## config.mk

```make
export PLATFORM = ihp-sg13g2
export DESIGN_NAME = phase_seq_ctrl
export DESIGN_NICKNAME = d
export VERILOG_FILES = /design/src/rtl/phase_seq_ctrl.sv
export SDC_FILE = /design/constraint.sdc
export NUM_CORES = 1
export LEC_CHECK = 0
export CAP_MARGIN = 20
export CORE_AREA = 18 18 81 84
export DETAILED_ROUTE_END_ITERATION = 6
export DIE_AREA = 0 0 99 102
export DONT_BUFFER_PORTS = 1
export SYNTH_ARGS = -nofsm -noshare
export SYNTH_HDL_FRONTEND = slang
export SYNTH_SLANG_ARGS = --single-unit
```

## constraint.sdc

```tcl
create_clock -name CLK -period 1 [get_ports CLK]
set_input_delay 0.2 -clock CLK [delete_from_list [all_inputs] [get_ports CLK]]
set_output_delay 0.2 -clock CLK [all_outputs]
set_load 0.02 [all_outputs]
```

## src/rtl/phase_seq_ctrl.sv

```systemverilog
// Traffic-style phase sequencer: IDLE -> GREEN -> YELLOW -> RED -> GREEN/IDLE, each phase T+1 CE ticks.
// Latency: all outputs registered, update on the edge that changes state/counter.
// Backpressure: none; HOLD freezes state and counter, CE gates counting.
module phase_seq_ctrl #(
    parameter int W = 4
) (
    input  logic         CLK,
    input  logic         CLR,
    input  logic         CE,
    input  logic         START,
    input  logic         STOP,
    input  logic         HOLD,
    input  logic [W-1:0] T_GRN,
    input  logic [W-1:0] T_YEL,
    input  logic [W-1:0] T_RED,
    output logic         GRN,
    output logic         YEL,
    output logic         RED,
    output logic [1:0]   PHASE,
    output logic [W-1:0] REMAIN,
    output logic         TC
);

    typedef enum logic [1:0] {
        S_IDLE   = 2'b00,
        S_GREEN  = 2'b01,
        S_YELLOW = 2'b10,
        S_RED    = 2'b11
    } state_t;

    state_t       state, state_nxt;
    logic [W-1:0] cnt, cnt_nxt;
    logic         tc_nxt;

    always_ff @(posedge CLK) begin
        if (CLR) begin
            state <= S_IDLE;
            cnt   <= '0;
            GRN   <= 1'b0;
            YEL   <= 1'b0;
            RED   <= 1'b0;
            TC    <= 1'b0;
        end else begin
            state <= state_nxt;
            cnt   <= cnt_nxt;
            // lamps follow the next state so they change on the same edge as PHASE
            GRN   <= (state_nxt == S_GREEN);
            YEL   <= (state_nxt == S_YELLOW);
            RED   <= (state_nxt == S_RED);
            TC    <= tc_nxt;
        end
    end

    always_comb begin
        state_nxt = state;
        cnt_nxt   = cnt;
        tc_nxt    = 1'b0;
        if (!HOLD) begin
            if (state == S_IDLE) begin
                if (START) begin
                    state_nxt = S_GREEN;
                    cnt_nxt   = T_GRN;
                end
            end else if (CE) begin
                if (cnt != '0) begin
                    cnt_nxt = cnt - W'(1);
                end else begin
                    // terminal tick: advance and load the next phase's duration
                    tc_nxt = 1'b1;
                    unique case (state)
                        S_GREEN: begin
                            state_nxt = S_YELLOW;
                            cnt_nxt   = T_YEL;
                        end
                        S_YELLOW: begin
                            state_nxt = S_RED;
                            cnt_nxt   = T_RED;
                        end
                        S_RED: begin
                            if (STOP) begin
                                state_nxt = S_IDLE;
                                cnt_nxt   = '0;
                            end else begin
                                state_nxt = S_GREEN;
                                cnt_nxt   = T_GRN;
                            end
                        end
                        default: begin
                            state_nxt = S_IDLE;
                            cnt_nxt   = '0;
                        end
                    endcase
                end
            end
        end
    end

    assign PHASE  = state;
    assign REMAIN = cnt;

endmodule

```

## ihp-sg13g2_excerpts/config.mk

```make
# From ihp-sg13g2/config.mk (excerpt)
# The design's config.mk overrides what is set with ?=.
export DONT_USE_CELLS += \
sg13g2_lgcp_1 \
sg13g2_sighold \
sg13g2_slgcp_1 \
sg13g2_dfrbp_2
export IO_PLACER_V ?= Metal2
export IO_PLACER_H ?= Metal3
export CORE_MARGIN ?= 17.5
export PLACE_DENSITY ?= 0.65
export MIN_ROUTING_LAYER    ?= Metal2
export MAX_ROUTING_LAYER    ?= Metal5
```

## ihp-sg13g2_excerpts/tech.lef

```lef
# From ihp-sg13g2/lef/sg13g2_tech.lef (excerpt)
LAYER Metal1
  TYPE ROUTING ;
  DIRECTION HORIZONTAL ;
  PITCH 0.42 ;
  WIDTH 0.16 ;
END Metal1
LAYER Metal2
  TYPE ROUTING ;
  DIRECTION VERTICAL ;
  PITCH 0.48 ;
  WIDTH 0.20 ;
END Metal2
LAYER Metal3
  TYPE ROUTING ;
  DIRECTION HORIZONTAL ;
  PITCH 0.42 ;
  WIDTH 0.20 ;
END Metal3
LAYER Metal4
  TYPE ROUTING ;
  DIRECTION VERTICAL ;
  PITCH 0.48 ;
  WIDTH 0.20 ;
END Metal4
LAYER Metal5
  TYPE ROUTING ;
  DIRECTION HORIZONTAL ;
  PITCH 0.42 ;
  WIDTH 0.20 ;
END Metal5
# From ihp-sg13g2/lef/sg13g2_stdcell.lef (excerpt)
SITE CoreSite
  CLASS CORE ;
  SIZE 0.48 BY 3.78 ;
END CoreSite
```

## ihp-sg13g2_excerpts/setRC.tcl

```tcl
# From ihp-sg13g2/setRC.tcl (excerpt)
# Resistance in kohm and capacitance in pF, per um of wire. Final timing uses extracted values instead.
set_layer_rc -layer Metal2 -resistance 2.53519E-03 -capacitance 1.69121E-04
set_layer_rc -layer Metal3 -resistance 1.54329E-03 -capacitance 1.82832E-04
set_layer_rc -layer Metal4 -resistance 6.31424E-04 -capacitance 1.66454E-04
set_layer_rc -layer Metal5 -resistance 6.84051E-04 -capacitance 8.57431E-05
set_wire_rc -signal -resistance 2.07259E-03 -capacitance 1.73072E-04
set_wire_rc -clock -resistance 2.48603E-03 -capacitance 1.44812E-04
```

## ihp-sg13g2_excerpts/cells.lib

```liberty
/* An excerpt, not the whole library; the values are those that the flow read. Cells: for some kinds
   of gate, the type with the most instances after synthesis. It also covers part of the worst setup
   path after layout. Delay tables are given for some arcs of that path, cut to the rows and columns
   near its slews and loads. Other cells, attributes and tables are omitted. */
/* ihp-sg13g2/lib/sg13g2_stdcell_typ_1p20V_25C.lib */
library (sg13g2_stdcell_typ_1p20V_25C) {
  delay_model : table_lookup;
  capacitive_load_unit (1,pf);
  leakage_power_unit : "1pW";
  time_unit : "1ns";
  voltage_unit : "1V";
  nom_temperature : 25;
  nom_voltage : 1.2;
  operating_conditions (sg13g2_stdcell_typ_1p20V_25C) {
    process : 1;
    temperature : 25;
    voltage : 1.2;
  }
  lu_table_template (TIMING_DELAY_7x7ds1) {
    variable_1 : input_net_transition;
    variable_2 : total_output_net_capacitance;
  }
  cell (sg13g2_a21oi_1) {
    area : 9.072;
    cell_leakage_power : 114.477;
    pin (Y) {
      direction : "output";
      function : "!((A1*A2)+B1)";
      timing () {
        related_pin : "A2";
        timing_sense : negative_unate;
        timing_type : combinational;
        cell_fall (TIMING_DELAY_7x7ds1) {
          index_1 ("0.0186, 0.0966, 0.174");
          index_2 ("0.001, 0.0234, 0.039");
          values ( \
            "0.0437264, 0.138243, 0.202253", \
            "0.0725252, 0.175583, 0.240124", \
            "0.0914559, 0.207923, 0.275062" \
          );
        }
      }
    }
    pin (A1) {
      direction : "input";
      capacitance : 0.00301392;
    }
    pin (A2) {
      direction : "input";
      capacitance : 0.00304949;
    }
    pin (B1) {
      direction : "input";
      capacitance : 0.00287829;
    }
  }
  cell (sg13g2_dfrbpq_1) {
    area : 48.9888;
    cell_leakage_power : 510.516;
    pin (Q) {
      direction : "output";
      function : "IQ";
    }
    pin (CLK) {
      direction : "input";
      capacitance : 0.00276968;
    }
    pin (D) {
      direction : "input";
      capacitance : 0.00141962;
    }
    pin (RESET_B) {
      direction : "input";
      capacitance : 0.00508666;
    }
    ff (IQ,IQN) {
      clear : "RESET_B'";
      clocked_on : "CLK";
      next_state : "D";
    }
  }
  cell (sg13g2_dfrbpq_2) {
    area : 50.8032;
    pin (Q) {
      direction : "output";
      function : "IQ";
      timing () {
        related_pin : "CLK";
        timing_sense : non_unate;
        timing_type : rising_edge;
        cell_fall (TIMING_DELAY_7x7ds1) {
          index_1 ("0.0186, 0.0966, 0.174");
          index_2 ("0.001, 0.0468");
          values ( \
            "0.166796, 0.229169", \
            "0.204373, 0.266674", \
            "0.229688, 0.291984" \
          );
        }
      }
    }
    pin (CLK) {
      direction : "input";
      capacitance : 0.00277906;
    }
    pin (D) {
      direction : "input";
      capacitance : 0.00142328;
    }
    pin (RESET_B) {
      direction : "input";
      capacitance : 0.00513072;
    }
    ff (IQ,IQN) {
      clear : "RESET_B'";
      clocked_on : "CLK";
      next_state : "D";
    }
  }
  cell (sg13g2_nand3b_1) {
    area : 12.7008;
    cell_leakage_power : 134.524;
    pin (Y) {
      direction : "output";
      function : "!(!A_N*B*C)";
    }
    pin (A_N) {
      direction : "input";
      capacitance : 0.00222256;
    }
    pin (B) {
      direction : "input";
      capacitance : 0.00297309;
    }
    pin (C) {
      direction : "input";
      capacitance : 0.00298984;
    }
  }
  cell (sg13g2_nor2_2) {
    area : 10.8864;
    pin (Y) {
      direction : "output";
      function : "!(A+B)";
      timing () {
        related_pin : "A";
        timing_sense : negative_unate;
        timing_type : combinational;
        cell_rise (TIMING_DELAY_7x7ds1) {
          index_1 ("0.0186, 0.0966, 0.174");
          index_2 ("0.0234, 0.039");
          values ( \
            "0.106203, 0.15156", \
            "0.136898, 0.183051", \
            "0.16073, 0.209575" \
          );
        }
      }
    }
    pin (A) {
      direction : "input";
      capacitance : 0.00580332;
    }
    pin (B) {
      direction : "input";
      capacitance : 0.00560432;
    }
  }
  cell (sg13g2_nor2b_1) {
    area : 9.072;
    cell_leakage_power : 130.258;
    pin (Y) {
      direction : "output";
      function : "!(A+!B_N)";
    }
    pin (A) {
      direction : "input";
      capacitance : 0.00292348;
    }
    pin (B_N) {
      direction : "input";
      capacitance : 0.00226593;
    }
  }
  cell (sg13g2_o21ai_1) {
    area : 9.072;
    cell_leakage_power : 126.64;
    pin (Y) {
      direction : "output";
      function : "!((A1+A2)*B1)";
    }
    pin (A1) {
      direction : "input";
      capacitance : 0.00337155;
    }
    pin (A2) {
      direction : "input";
      capacitance : 0.0033406;
    }
    pin (B1) {
      direction : "input";
      capacitance : 0.00320963;
    }
  }
  cell (sg13g2_or4_1) {
    area : 14.5152;
    pin (X) {
      direction : "output";
      function : "(A+B+C+D)";
      timing () {
        related_pin : "B";
        timing_sense : positive_unate;
        timing_type : combinational;
        cell_fall (TIMING_DELAY_7x7ds1) {
          index_1 ("0.0186, 0.0966");
          index_2 ("0.001, 0.0234");
          values ( \
            "0.181325, 0.268258", \
            "0.207851, 0.294941" \
          );
        }
      }
    }
    pin (A) {
      direction : "input";
      capacitance : 0.00258785;
    }
    pin (B) {
      direction : "input";
      capacitance : 0.00249715;
    }
    pin (C) {
      direction : "input";
      capacitance : 0.00246439;
    }
    pin (D) {
      direction : "input";
      capacitance : 0.00238229;
    }
  }
}
```

# After elaboration in Yosys (flattened, before gate mapping)
# Cells that the tools add are included.
# word_totals
regBits	10
out_inout_bits	10
wordCells	35
# classes
addsub	1
n_eq_ne	7
muxes	14
n_bitwise	2
reduce_logical	5
# ops
op	n
$mux W4	5
$pmux W4 S3	1
$mux W2	5
$eq A2 B2 Y1 const B	4
$pmux W2 S3	1
$eq A2 B1 Y1 const B	2
$reduce_bool A4 Y1	1
$reduce_or A4 Y1	1
$sub A4 B1 Y4 const B	1
$reduce_and A3 Y1	1
$logic_not A2 Y1	1
$mux W1	2
$ne A2 B2 Y1 const B	1
$not A1 Y1	2
$reduce_bool A2 Y1	1

# Depth between registers and ports, before layout
# logic_depth
ltp_word	7
mapped_depth	6
mapped_depth_nobuf	4

# Least setup slack after synthesis
# OpenSTA, ideal clock, no wires.
# synth_path
path_kind	register -> register
start	register cnt[0], in the netlist REMAIN[0]
end	register GRN
t_arrival_ns	0.905
t_required_ns	0.877
setup_slack_ns	-0.028
stages_incl_launch_ff	6
synth_period_minus_slack_ns	1.028
path_cell_list	dfrbpq_1 or4_1 buf_4 nor2_2 mux2_1 a21oi_1
# synth_via
elab_chain_cells	6
# synth_lines
element	line_no	rtl
from (decl)	32	logic [W-1:0] cnt, cnt_nxt;
from (signal assigned)	45	cnt <= cnt_nxt;
$reduce_bool A4 Y1	65	if (cnt != '0) begin
$mux W2	65	
$mux W2	64	end else if (CE) begin
$mux W2	59	if (state == S_IDLE) begin
$mux W2	58	if (!HOLD) begin
$eq A2 B1 Y1	47	GRN <= (state_nxt == S_GREEN);
to (signal assigned)	47	
to (decl)	16	output logic GRN,
# No other way between the ends.
# A chain may end at the register's enable or synchronous reset.

# Worst setup path in the final report
# layout_path
start	register cnt[1], in the netlist REMAIN[1]
end	register state[0], in the netlist PHASE[0]
# layout_via
elab_chain_cells	5
# layout_lines
element	line_no	rtl
$reduce_bool A4 Y1	65	
$mux W2	65	
$mux W2	64	
$mux W2	59	
$mux W2	58	
to (signal assigned)	44	state <= state_nxt;
to (decl)	31	state_t state, state_nxt;
# No other way between the ends.

# Cells and area after synthesis, for the excerpt's cell types
# synth_cells_by_type
cell_type	n	total_area_um2
dfrbpq_1	10	489.9
o21ai_1	9	81.6
a21oi_1	7	63.5
nand3b_1	5	63.5
nor2b_1	4	36.3
or4_1	1	14.5
nor2_2	1	10.9
other types (20)	44	497.1
total	81	1257.3

# Worst setup path after layout, arc by arc
# Loads are pin plus wire capacitance. Wire resistance can move a delay away from a plain table lookup.
# layout_launch
path_kind	register -> register
launch_clk_at_ns	0.1616
# layout_arcs
cell_type	pins	edges	wire_delay_in_ns	input_slew_ns	fanout	output_load_pF	arc_delay_ns
dfrbpq_2	CLK -> Q	rise -> fall	0.0000	0.0594	3	0.0100	0.1986
or4_1	B -> X	fall -> fall	0.0001	0.0291	4	0.0186	0.2530
nor2_2	A -> Y	fall -> rise	0.0002	0.0947	5	0.0243	0.1387
a21oi_1	A2 -> Y	rise -> fall	0.0005	0.1180	1	0.0042	0.0929
a221oi_1	A2 -> Y	fall -> rise	0.0000	0.0543	1	0.0033	0.1532
# layout_path_end
t_arrival_ns	0.9989
t_required_ns	1.0327
setup_slack_ns	0.0338

==> results.md <==
* Cell total after placement at 98
* Max-fanout violation count at 0
* Crit Path Category: register to register
* First-pass GRT wire length at 4050 um
* Fillers at about 270
* Largest family of logic cells by synthesized area: simple AND/OR/NAND/NOR gates
* Top Metal Used: Metal4
* Sequential fraction of design power at 0.624
* Via count at approximately 640
* Worst path cell trace: or4_1 -> nor2_2 -> a21oi_1 -> a221oi_1
* Ports at 28
* Unrepaired setup endpoints after global routing: yes
* Cell Area, Synth at ~1300 um^2
* Die area at 10100 um^2
* DRT antenna net count at 0
* Iter 0 DRT Violations at 43
* Reg clk slew, reported paths at around 0.070 ns
* Delay-heaviest family, CP: simple AND/OR/NAND/NOR gates
* PwrDens at 654 nW/um^2
* Total GRT Usage at 0.0387
* Sequential fraction of the synthesis area at 0.390
* Minimum clock period after layout at just under 1 ns
* Clock power share at 0.173
* Crit path buf inv count at 0
* TritonCTS clock tree: built
* CP max stage delay at 0.25 ns
* Clock Skew at 0.00598 ns
* Worst slew pin tran at 0.231 ns
* Antenna cell count at 0
* Fmax at between 1000 and 1500 MHz
* Vias/cell at 5.96
* Simple-gate share of the synthesized area at 0.307
* Worst-Skew Late Latency at 0.17 ns
* Worst Path Arrival at 1.00 ns
* Critical Path Start Type: register
* Reg2Reg Setup Slack at around 0.034 ns
* Mean Syn Cell Area at 15.5 um^2
* Most frequent cells in the layout: buf_1, tiehi, o21ai_1
* Mux contribution to synthesized area at 0.0433
* Post-synthesis xor/xnor area fraction at 0.0231
* Final setup violation count at 0
* Leading cell type in the layout, fill and taps excluded: buf_1
* Compound-gate portion of the synthesized area at 0.169
* Global route overflow at 0
* DR WL Metal3 at between 1000 and 1500 um
* Htree depth at 1
* Routed wire per std cell at between 20 and 30 um
* Chip Height at 102 um
* Sink Count at 10
* Comb pwr share at 0.203
* Wl on Metal2 at approximately 1700 um
* Worst Hold Class: primary input to register
* # Max-Cap Violations at 0
* CP Capture Type: register
* Ys Warns at 1
* Net switching power at around 0.21 mW
* Post-Route WL at 2770 um
* Post-layout net count at around 130
* Post-Synthesis Cells at about 80
* Yosys reg bits at 10
* Storage element area at 495 um^2
* Well Taps at 0
* Pins over their slew limit at 0
* Residual DRC at 0
* First-pass iteration count of the detailed router at 4
* Metal4 wire length at 36 um
* Die width at ~99 um
* Max clock buf depth at 2
* Ratio of cells with drive above 1 in the final layout at 0.131
* Port buffer count at 0
* Leak pwr at 164 nW
* Area Overhead vs Synth at 14.1%
* Largest net degree at the start of global routing at 9
* Worst slew margin at 0.908
* Initial antenna violation count at 0
* Final period util at 0.966
* Cell internal pwr at 0.728 mW
* Netlist cell types at 27
* Post-route insts no fill at 107
* Post-Route Utilization at 0.358
* Switching part of the total power at 0.225
* Area of the multi-input gates at 697 um^2
* Rows at 17
* Initial Util at 0.314
* Worst Path Max Fanout at 5
* Slowest-stage cell, CP: or4_1
* Post-CTS Hold Buffers at 0
* Clock Root Buffer: buf_2
* TritonCTS Buffers at 3
* Worst VDD drop at around 0.0027 V
* CP required at approximately 1.0 ns
* Core box area at 4010 um^2
* Status: finished clean
* Final hold vios at 0
* Vias in the first global route at 622
* RD Place Congestion at 0.505
* Top FF cell, synth: dfrbpq_1
* Hpwl dp at between 2000 and 2500 um
[cells in the mapped netlist, types with 2 or more instances]
cell | count | area, um^2
dfrbpq_1 | 10 | 490
o21ai_1 | 9 | 81.6
a21oi_1 | 7 | 63.5
nand2_1 | 5 | 36.3
nand3b_1 | 5 | 63.5
nand3_1 | 4 | 36.3
nor2b_1 | 4 | 36.3
a221oi_1 | 3 | 43.5
buf_4 | 3 | 43.5
mux2_1 | 3 | 54.4
nand4_1 | 3 | 32.7
nor3_1 | 3 | 27.2
and3_1 | 2 | 25.4
inv_1 | 2 | 10.9
nand2b_1 | 2 | 18.1
nand2b_2 | 2 | 29.0
nor2_1 | 2 | 14.5
or2_1 | 2 | 18.1
xnor2_1 | 2 | 29.0
[path summary, 6_finish.rpt]
kind                                             start             endpoint  depth (start not counted)
worst max-delay path            REMAIN[1]$_SDFFE_PP0P_  PHASE[0]$_SDFF_PP0_                          4
worst min-delay path                               CLR  PHASE[1]$_SDFF_PP0_                          1
worst max register to register  REMAIN[1]$_SDFFE_PP0P_  PHASE[0]$_SDFF_PP0_                          4
worst min register to register     PHASE[0]$_SDFF_PP0_        TC$_SDFF_PP0_                          2
[flip-flops by register name (all words and copies together), names as in the netlist]
signal  flops
GRN         1
PHASE       2
RED         1
REMAIN      4
TC          1
YEL         1
[cell families (layout without fill, tap and decap cells)]
| kind of cell | after synthesis | count (layout) |
|---|---|---|
| DFF | 10 | 10 |
| other | 1 | 10 |
| muxes | 3 | 3 |
| buffers and inverters | 6 | 23 |
| xor gates and xnor gates | 2 | 2 |
| AOI/OAI and AO/OA | 21 | 21 |
| and+or+nand+nor | 38 | 38 |
[power groups by stage]
stage	registers, mW	clock network (mW)	logic [mW]
after global routing	0.586	0.189	0.210
after global placement	0.594	0	0.180
after CTS	0.583	0.175	0.184
after detailed placement	0.594	0	0.181
after floorplan	0.608	0	0.141
final	0.586	0.163	0.191
[repair_timing]
action,in CTS,in global routing
setup buffers,2,3
pin swaps,1,7
endpoints found under the setup margin,1,9
resized for setup,0,5
[layout make-up]
class | instances | share of cell area
timing repair buffer | 17 | 0.0872
inverter | 2 | 0.00759
multi-input combinational | 64 | 0.485
sequential | 10 | 0.345
clock buffer | 4 | 0.0240
tie | 10 | 0.0506
[through the flow]
| stage | instance area, um^2 | worst slack, ns | hold slack [ns] | total power, mW | TNS [ns] |
|---|---|---|---|---|---|
| after floorplan | 1330 | 0.00326 | 0.253 | 0.749 | 0 |
| after global placement | 1350 | 0.0203 | 0.258 | 0.774 | 0 |
| after detailed placement | 1350 | 0.0195 | 0.258 | 0.775 | 0 |
| after CTS | 1400 | 0.00682 | 0.0658 | 0.943 | 0 |
| after global routing | 1440 | -0.0236 | 0.0514 | 0.985 | -0.0978 |
| final | 1440 | 0.0338 | 0.0726 | 0.939 | 0 |
[per-layer routing]
metal | vias up | track usage
Metal1 | 346 | -
Metal2 | 285 | 0.108
Metal3 | 7 | 0.0524
Metal4 | 0 | 0
Metal5 | - | 0
(Power assumes the default switching activity.)
